## src/rtl/uart_pkg.sv

```systemverilog
// Shared state encoding and default constants for the UART transmit path.
package uart_pkg;

  localparam int UART_WIDTH        = 8;
  localparam int UART_CLKS_PER_BIT = 16;

  typedef enum logic [2:0] {
    TX_IDLE,
    TX_FETCH,
    TX_WAIT,
    TX_START,
    TX_DATA,
    TX_PARITY,
    TX_STOP
  } tx_state_t;

  // States that put a timed bit on the line.
  function automatic logic is_bit_state(tx_state_t s);
    return (s == TX_START) || (s == TX_DATA) || (s == TX_PARITY) || (s == TX_STOP);
  endfunction

endpackage

```

## src/rtl/uart_baud_cnt.sv

```systemverilog
// Bit-period down-counter: reload starts a new bit, bit_end marks its last clock.
module uart_baud_cnt
  import uart_pkg::*;
#(
  parameter int CLKS_PER_BIT = UART_CLKS_PER_BIT
) (
  input  logic                            clk_i,
  input  logic                            rst_i,
  input  logic                            load_i,
  output logic [$clog2(CLKS_PER_BIT)-1:0] cnt_o,
  output logic                            bit_end_o
);

  localparam int CNT_W = $clog2(CLKS_PER_BIT);

  // NOTE: sequential state uses <= so every register samples pre-edge values.
  always_ff @(posedge clk_i or posedge rst_i) begin
    if (rst_i) begin
      cnt_o <= '0;
    end else if (load_i) begin
      cnt_o <= CNT_W'(CLKS_PER_BIT - 1);
    end else if (cnt_o != '0) begin
      cnt_o <= cnt_o - 1'b1;
    end
  end

  assign bit_end_o = (cnt_o == '0);

endmodule

```

## src/rtl/uart_tx_ctrl.sv

```systemverilog
// UART transmit controller: pops bytes from the TX FIFO and serialises them.
// Define UART_TX_PARITY_EN to insert a parity bit between data and stop bits.
module uart_tx_ctrl
  import uart_pkg::*;
#(
  parameter int WIDTH        = UART_WIDTH,
  parameter int CLKS_PER_BIT = UART_CLKS_PER_BIT,
  parameter int STOP_BITS    = 1
) (
  input  logic             clk_i,
  input  logic             rst_i,
  input  logic             enable_i,
  input  logic             parity_odd_i,
  input  logic             fifo_empty_i,
  input  logic             fifo_d_ready_i,
  input  logic [WIDTH-1:0] fifo_rdata_i,
  output logic             fifo_re_o,
  output logic             fifo_tr_bz_o,
  output logic             txd_o,
  output logic             busy_o,
  output logic             done_o
);

  localparam int CNT_W = $clog2(CLKS_PER_BIT);
  localparam int IDX_W = $clog2(WIDTH + 1);
  localparam logic [IDX_W-1:0] LAST_DATA = IDX_W'(WIDTH - 1);
  localparam logic [IDX_W-1:0] LAST_STOP = IDX_W'(STOP_BITS - 1);

  tx_state_t        state_q, state_d;
  logic [WIDTH-1:0] shreg_q, shreg_d;
  logic [IDX_W-1:0] idx_q, idx_d;
  logic [CNT_W-1:0] cnt;
  logic             bit_end;
  logic             load;
  logic             start_ok;
  logic             par_bit;
  logic             txd_d, busy_d, done_d;

  assign start_ok = enable_i && !fifo_empty_i;

`ifdef UART_TX_PARITY_EN
  logic par_q;

  // Data parity is captured with the byte; odd/even selection is applied on output.
  always_ff @(posedge clk_i or posedge rst_i) begin
    if (rst_i) begin
      par_q <= 1'b0;
    end else if (state_q == TX_WAIT && fifo_d_ready_i) begin
      par_q <= ^fifo_rdata_i;
    end
  end

  assign par_bit = par_q ^ parity_odd_i;
`else
  logic unused_parity_odd;

  assign unused_parity_odd = parity_odd_i;
  assign par_bit           = 1'b0;
`endif

  uart_baud_cnt #(
    .CLKS_PER_BIT(CLKS_PER_BIT)
  ) u_baud_cnt (
    .clk_i    (clk_i),
    .rst_i    (rst_i),
    .load_i   (load),
    .cnt_o    (cnt),
    .bit_end_o(bit_end)
  );

  // Reload on entry to every bit, whether from a non-bit state or at a bit boundary.
  assign load = is_bit_state(state_d) && (bit_end || !is_bit_state(state_q));

  always_ff @(posedge clk_i or posedge rst_i) begin
    if (rst_i) begin
      state_q <= TX_IDLE;
      shreg_q <= '0;
      idx_q   <= '0;
    end else begin
      state_q <= state_d;
      shreg_q <= shreg_d;
      idx_q   <= idx_d;
    end
  end

  always_comb begin
    // NOTE: defaults first so every path assigns every output; no latches are inferred.
    state_d = state_q;
    shreg_d = shreg_q;
    idx_d   = idx_q;
    case (state_q)
      TX_IDLE: begin
        if (start_ok) state_d = TX_FETCH;
      end
      TX_FETCH: begin
        state_d = TX_WAIT;
      end
      TX_WAIT: begin
        if (fifo_d_ready_i) begin
          shreg_d = fifo_rdata_i;
          state_d = TX_START;
        end else if (!fifo_empty_i) begin
          state_d = TX_FETCH;
        end else begin
          state_d = TX_IDLE;
        end
      end
      TX_START: begin
        if (bit_end) state_d = TX_DATA;
      end
      TX_DATA: begin
        if (bit_end) begin
          if (idx_q == LAST_DATA) begin
            idx_d = '0;
`ifdef UART_TX_PARITY_EN
            state_d = TX_PARITY;
`else
            state_d = TX_STOP;
`endif
          end else begin
            idx_d   = idx_q + 1'b1;
            shreg_d = shreg_q >> 1;
          end
        end
      end
      TX_PARITY: begin
        if (bit_end) state_d = TX_STOP;
      end
      TX_STOP: begin
        if (bit_end) begin
          if (idx_q == LAST_STOP) begin
            idx_d   = '0;
            state_d = start_ok ? TX_FETCH : TX_IDLE;
          end else begin
            idx_d = idx_q + 1'b1;
          end
        end
      end
      default: state_d = TX_IDLE;
    endcase
  end

  // Registered outputs are computed from the next state so they align with it.
  always_comb begin
    txd_d = 1'b1;
    case (state_d)
      TX_START:  txd_d = 1'b0;
      TX_DATA:   txd_d = shreg_d[0];
      TX_PARITY: txd_d = par_bit;
      default:   txd_d = 1'b1;
    endcase
    busy_d = (state_d != TX_IDLE);
    done_d = (state_q == TX_STOP) && (cnt == CNT_W'(1)) && (idx_q == LAST_STOP);
  end

  always_ff @(posedge clk_i or posedge rst_i) begin
    if (rst_i) begin
      txd_o  <= 1'b1;
      busy_o <= 1'b0;
      done_o <= 1'b0;
    end else begin
      txd_o  <= txd_d;
      busy_o <= busy_d;
      done_o <= done_d;
    end
  end

  assign fifo_re_o    = (state_q == TX_FETCH);
  assign fifo_tr_bz_o = !((state_q == TX_IDLE) || (state_q == TX_FETCH));

endmodule

```

## config.mk

```make
export PLATFORM = ihp-sg13g2
export DESIGN_NAME = uart_tx_ctrl
export DESIGN_NICKNAME = d
export VERILOG_FILES = /design/src/rtl/uart_pkg.sv /design/src/rtl/uart_baud_cnt.sv /design/src/rtl/uart_tx_ctrl.sv
export SDC_FILE = /design/constraint.sdc
export NUM_CORES = 1
export LEC_CHECK = 0
export BUFFER_PORTS_ARGS = -buffer_cell sg13g2_buf_1
export CORE_MARGIN = 22
export CORE_UTILIZATION = 33
export CTS_BUF_LIST = sg13g2_buf_8
export CTS_CLUSTER_SIZE = 5
export DETAILED_ROUTE_END_ITERATION = 8
export PLACE_DENSITY_LB_ADDON = 0.12
export SYNTH_ARGS = -nofsm -noshare
export SYNTH_HDL_FRONTEND = slang
export SYNTH_SLANG_ARGS = --single-unit
```

## constraint.sdc

```tcl
create_clock -name clk_i -period 1.6 [get_ports clk_i]
set_input_delay 0.24 -clock clk_i [delete_from_list [all_inputs] [get_ports clk_i]]
set_output_delay 0.24 -clock clk_i [all_outputs]
set_load 0.005 [all_outputs]
```

==> results of run 1 <==
==> worst paths after layout <==
path                                     startpoint                   to
worst max-delay path            u_baud_cnt.cnt_o[0]           shreg_q[1]
min in group asynchronous                     rst_i  u_baud_cnt.cnt_o[1]
max in group asynchronous                     rst_i               busy_o
worst min-delay path                fifo_rdata_i[7]           shreg_q[7]
worst max register to register  u_baud_cnt.cnt_o[0]           shreg_q[1]
worst min register to register           shreg_q[3]           shreg_q[3]
==> cell usage after synthesis, drive strengths merged <==
cell / count / area share (%)
nor2b: 3 / 1.2
or2: 4 / 1.7
and2: 6 / 2.5
nor3: 6 / 2.5
xor2: 2 / 1.3
nor4: 5 / 3.5
dfrbpq: 22 / 49
nand4: 3 / 1.5
a21o: 3 / 1.7
a21oi: 7 / 2.9
nor2: 8 / 2.7
nand3: 2 / 0.83
buf: 7 / 5.7
inv: 12 / 3.0
mux2: 2 / 1.7
nand3b: 2 / 1.2
or4: 1 / 0.75
xnor2: 1 / 0.67
a22oi: 6 / 3.0
or3: 2 / 1.2
nand2b: 3 / 1.2
o21ai: 17 / 7.1
nand2: 8 / 2.7
==> where the power goes <==
part | total (W) | switching, W | internal, W
sequential | 0.00115 | 0.000116 | 0.00103
combinational | 0.000492 | 0.000264 | 0.000228
clock | 0.000378 | 0.000144 | 0.000234
==> registers in the layout (all words and copies together) (netlist names) <==
name / count
state_q: 3
done_o: 1
idx_q: 4
busy_o: 1
shreg_q: 8
txd_o: 1
u_baud_cnt.cnt_o: 4
==> routing by layer <==
layer / GRT usage, % / routed length, um / share of wire (%) / vias up
Metal4: 0 / 28 / 0.75 / 0
Metal3: 5.69 / 1720 / 46 / 10
Metal2: 8.79 / 2000 / 53 / 440
Metal5: 0 / 0 / 0 / -
Metal1: - / - / - / 520
==> final cells by class <==
cell class | instances | share of cell area (%)
inverters | 12 | 2.76
clock inverters | 2 | 0.460
clock buffers | 5 | 4.98
repair buffers | 25 | 7.67
flip-flops and latches | 22 | 45.6
multi-input cells | 91 | 38.6
==> kinds of logic (layout without fill, tap and decap cells) <==
kind of cell,after synthesis,after routing
and+or+nand+nor,53,53
AOI/OAI and AO/OA,33,33
DFF,22,22
buffers and inverters,19,44
xor gates and xnor gates,3,3
muxes,2,2
==> per-stage QoR <==
step           cells  setup slack (ps)  hold slack, ps  utilization [%]
2_1_floorplan    132               425             276                -
4_1_cts          157               275             259             36.7
5_1_grt          157               170             276             36.7
3_5_place_dp     150               294             291             34.7
3_3_place_gp     150               298             293             34.7
6_report         157               281             268             36.7
==> tightest hold or removal path, stage by stage <==
cell	delay, ps
buf_1	60
nand2_1	40
o21ai_1	40
==> out/results.ini, run 1 <==
[status]
status = finished, final reports clean

[floorplanning]
design.die.area_um2 = 15700
die_w_um = 125
die_h_um = 125
coreArea_um2 = 6440
initial_utilization_pct = 33.8
rows = 21
ioPinCount = 19
taps = 0

[cells_and_area]
layout_commonest_cell = buf_1
drive_above_1_share_pct = 5.73
seqCellArea_um2 = 1080
nets = 171
diodes = 0
fill_cells = 421
final_cell_area_um2 = 2370
area_growth_pct = 8.58
multi_input_area_um2 = 913
mostFrequentLayoutCells = buf_1 (25), dfrbpq_1 (22), o21ai_1 (17)

[grt]
antenna_found_initial = 0
grt_pass1_vias = 1010
grt_max_degree = 9
grt_first_pass_wirelength_um = 6000
grt-ovfl-total = 0
grt_usage_pct = 3.53

[timing]
worstMarginPinSlew_ps = 380
relSlewSlack_pct = 84.8
drv_fanout = 0
fin_crit_ps = 1320
slew_violations = 0
final-hold-violation-count = 0
finalCritPeriodShare_pct = 82.4
fmax_mhz = 758
finClkSkew_ps = 1.98
rsz0062_at_grt = false
tns_ps = 0
setup_viol = 0

[critical_path]
critPathTopFamily = simple AND/OR/NAND/NOR gates
critPathRequiredTime_ps = 1620
start_kind = flop
cp_max_fo = 8
crit_cells = 5
crit_chain = nor4_2, and2_1, and2_1, or2_2, o21ai_1
crit_slowest_cell = nor4_2
arrival_ps = 1340
cp.buffers_inverters = 0
r2r_slack_ps = 280
cpPeakStageDelay_ps = 330
cpMostUsedCell = and2_1
worst_setup_path_end_kind = flop
critPathKind = reg -> reg
r2r_cells = 5

[yosys]
synth_xor_area_share_pct = 2.00
syn_nets = 146
muxShareOfSynthArea_pct = 1.67
syn_avg_cell_area_um2 = 16.5
synth.cell_area_um2 = 2180
synth-seq-cells = 22
synth.yosys.warnings = 1
ys_seq_area_share_pct = 49.5
synth_cells = 132
synth_comb_area_leader = simple AND/OR/NAND/NOR gates
synth.distinct_cells = 27
synth-simple-area-share_pct = 23.5
synth-compound-area-share_pct = 14.7

[hold_path]
hp-class = in -> reg
holdPathStages = 3

[clock_network]
cts_sinks = 22
cts_root_buf = buf_8
cts_hold_buf = 0
clkTransAtPathRegs_ps = 30
cts_buffer_depth = 2
clk_latency_ps = 140
postCtsResizedCells = 0
cts_tree = done
post-cts-setup-buffer-count = 0
htreeDepth = 2
cts_buffers = 5

[placed_design]
placed_area_um2 = 2240
globalplace.congestion = 0.501
hpwl_um = 2880
portBuffers = 17

[power_and_ir_drop]
p_total_w = 0.00202
ir_worst_vdd_mv = 2.51
powerDensity_nw_per_um2 = 853
p_leak_nw = 263

[routing]
postRouteAntennaNets = 0
drcViolationCount = 0
vias_per_cell = 6.18
dr.pass1.iters = 3
vias = 970
drt_iter0_markers = 88
wl_um = 3750
wire_per_inst_um = 23.9

[job]
timing.max_cap.violations = 0

Note: power is estimated with default switching activity, not from simulation.
==> run 2: changes to the inputs <==
--- a/config.mk
+++ b/config.mk
@@ -5,6 +5,7 @@
 export SDC_FILE = /design/constraint.sdc
 export NUM_CORES = 1
 export LEC_CHECK = 0
+export ABC_AREA = 1
 export BUFFER_PORTS_ARGS = -buffer_cell sg13g2_buf_1
 export CORE_MARGIN = 22
 export CORE_UTILIZATION = 33
==> constraint.sdc (replaced) <==
create_clock -name clk_i -period 1.31 [get_ports clk_i]
set_input_delay 0.1965 -clock clk_i [delete_from_list [all_inputs] [get_ports clk_i]]
set_output_delay 0.1965 -clock clk_i [all_outputs]
set_load 0.005 [all_outputs]
==> out/results.ini, run 2 <==
[grt]
grt-ovfl-total = 0  ; unchanged
grt_pass1_vias = 950  ; -5.9%
grt_first_pass_wirelength_um = 5630  ; -6.2%
antenna_found_initial = 0  ; unchanged
use_metal3_pct = 6.36  ; +0.67 points
metal2_usage_pct = 8.20  ; -0.59 points
grt_usage_pct = 3.59  ; +0.062 points
grtUsagemetal4_pct = 0  ; unchanged
grt_max_degree = 9  ; unchanged
busiest_layer = Metal2

[timing]
setup_viol = 0  ; unchanged
drv_fanout = 0  ; unchanged
rsz0062_at_grt = false
worstMarginPinSlew_ps = 236  ; -144 ps
finalCritPeriodShare_pct = 85.6  ; +3.2 points
slew_violations = 0  ; unchanged
fin_crit_ps = 1120  ; -198 ps
finClkSkew_ps = 2.06  ; +0.0784 ps
tns_ps = 0  ; unchanged
relSlewSlack_pct = 90.6  ; +5.8 points
setup_ws_ps = 189  ; -92.3 ps
fmax_mhz = 892  ; +18%
final-hold-violation-count = 0  ; unchanged

[clock_network]
cts_buffers = 5  ; unchanged
post-cts-setup-buffer-count = 0  ; unchanged
clk_latency_ps = 140  ; about the same
clkTransAtPathRegs_ps = 30  ; about the same
cts_sinks = 22  ; unchanged
cts_root_buf = buf_8
postCtsResizedCells = 0  ; unchanged
cts_hold_buf = 0  ; unchanged
htreeDepth = 2  ; unchanged
cts_buffer_depth = 2  ; unchanged
cts_tree = done

[routing]
drt_iter0_markers = 52  ; -41%
drcViolationCount = 0  ; unchanged
vias = 900  ; -7.2%
wl_um = 3400  ; -9.4%
dr.pass1.iters = 4  ; +1
wire_per_inst_um = 21.0  ; -12%
postRouteAntennaNets = 0  ; unchanged
vias_per_cell = 5.56  ; -10%

[cells_and_area]
area_growth_pct = 14.7
largest-register = shreg_q
nets = 176  ; +2.9%
mostFrequentLayoutCells = nand2_1 (23), buf_1 (23), dfrbpq_1 (22)
final_core_util_pct = 39.2  ; +2.5 points
diodes = 0  ; unchanged
final_cell_area_um2 = 2310  ; -2.5%
largest_reg_flops = 8  ; unchanged
reg_top3 = shreg_q x8, idx_q x4, u_baud_cnt.cnt_o x4
drive_above_1_share_pct = 11.1  ; +5.4 points

[power_and_ir_drop]
p_leak_nw = 232  ; -12%
ir_worst_vdd_mv = 4.49  ; +79%
powerDensity_nw_per_um2 = 580  ; -32%

[floorplanning]
design.die.area_um2 = 14900  ; -5.1%
rows = 20  ; -4.8%
coreArea_um2 = 5880  ; -8.7%
ioPinCount = 19  ; unchanged
die_h_um = 122  ; -2.6%
initial_utilization_pct = 34.2  ; +0.36 points
die_w_um = 122  ; -2.6%
taps = 0  ; unchanged

[yosys]
synth_top_area_cell = dfrbpq_1
synth.yosys.warnings = 1  ; unchanged
synth.distinct_cells = 21  ; -22%
synth.most_common_cell = nand2_1
synth_top_area_share_pct = 53.6  ; +4.2 points
syn_nets = 146  ; unchanged
synth-seq-cells = 22  ; unchanged
synth_cells = 132  ; unchanged
synth.cell_area_um2 = 2010  ; -7.7%
syn_avg_cell_area_um2 = 15.2  ; -7.7%
ys_top_cells_by_count = nand2_1 (23), dfrbpq_1 (22), inv_1 (18)
synth_ff_type = dfrbpq_1
synth_area_leaders = dfrbpq_1 (54%), nand2_1 (8.3%), o21ai_1 (6.3%), inv_1 (4.9%), nor2_1 (3.2%)
ys_seq_area_share_pct = 53.6  ; +4.2 points

[critical_path]
reg2reg_from = u_baud_cnt.cnt_o[0]
critPathRequiredTime_ps = 1330  ; -290 ps
cp.buffers_inverters = 0  ; unchanged
arrival_ps = 1140  ; -200 ps
critPathKind = reg -> reg
critPathTopFamily = simple AND/OR/NAND/NOR gates
cpPeakStageDelay_ps = 210  ; -120 ps
start_kind = flop
cp_max_fo = 6  ; -2
crit_chain = nor2_2, nand2_2, nor2_2, nor2b_1, nor2_1, nand2_1, nand2_2, o21ai_1
crit_slowest_cell = dfrbpq_1
crit_start = u_baud_cnt.cnt_o[0]
worst_setup_path_end_kind = flop

[status]
status = finished, final reports clean

[placed_design]
portBuffers = 17  ; unchanged
placed_area_um2 = 2180  ; -2.7%
hpwl_um = 2770  ; -3.9%
preCtsSetupSlack_ps = 177  ; -117 ps
globalplace.congestion = 0.494  ; -1.4%

[hold_path]
hp-class = in -> reg
hold_path.startpoint = fifo_rdata_i[7]

[job]
timing.max_cap.violations = 0  ; unchanged

run 2: cell count changes in the layout (fill, tap and decap cells not counted), sizes merged, moves of 4 or more:
cell,previous run,this run
nand2,8,27
inv,14,23
and2,6,0
nand3,2,7
nor2,8,12
nor4,5,1
run 2: final cells by class:
class | count | area (um^2)
Clock buffer | 5 | 118
Timing Repair Buffer | 23 | 167
Multi-Input combinational cell | 89 | 809
Inverter | 21 | 123
Fill cell | 383 | 3570
Clock inverter | 2 | 10.9
Sequential cell | 22 | 1080
run 2: final timing paths:
path,end,slack (ps),cells past startpoint
min in group asynchronous,shreg_q[0],410,2
setup / recovery,u_baud_cnt.cnt_o[1],190,8
setup reg to reg,u_baud_cnt.cnt_o[1],190,8
hold reg to reg,done_o,280,1
hold / removal,shreg_q[7],230,3
max in group asynchronous,u_baud_cnt.cnt_o[3],600,3
run 2: worst register-to-register path: cells and delay by family, from the launching register on:
family	cells	stage delay (ps)
AO/OA/AOI/OAI	1	60
flip-flops	1	210
AND/OR/NAND/NOR	7	730
run 2: where the power goes:
| group | internal [W] | switching, W | total (W) |
|---|---|---|---|
| logic | 0.00000690 | 0.0000120 | 0.0000189 |
| registers | 0.000871 | 0 | 0.000871 |
| clock network | 0.000286 | 0.000163 | 0.000449 |
| total | 0.00116 | 0.000175 | 0.00134 |
run 2: per-stage QoR:
| step | total power (W) | instances | hold WS, ps |
|---|---|---|---|
| after floorplan | 0.000884 | 132 | 254 |
| after global placement | 0.000897 | 155 | 269 |
| after CTS | 0.00135 | 162 | 226 |
| final | 0.00134 | 162 | 227 |
| after global routing | 0.00138 | 162 | 236 |
| after detailed placement | 0.000897 | 155 | 271 |
run 2: cells by family (layout without fill, tap and decap cells):
family	after synthesis	count (layout)	synth area share, %
buf+inv	21	51	6.14
flops	22	22	53.6
xor+xnor	3	3	2.17
compound gates	24	24	11.4
simple gates	62	62	26.7
run 2: layer usage:
metal   wire length [um]  part of all wire [%]  vias up
Metal5                 0                     0        -
Metal4                36                   1.1        0
Metal1                 -                     -      510
Metal2              1770                    52      375
Metal3              1590                    47       15
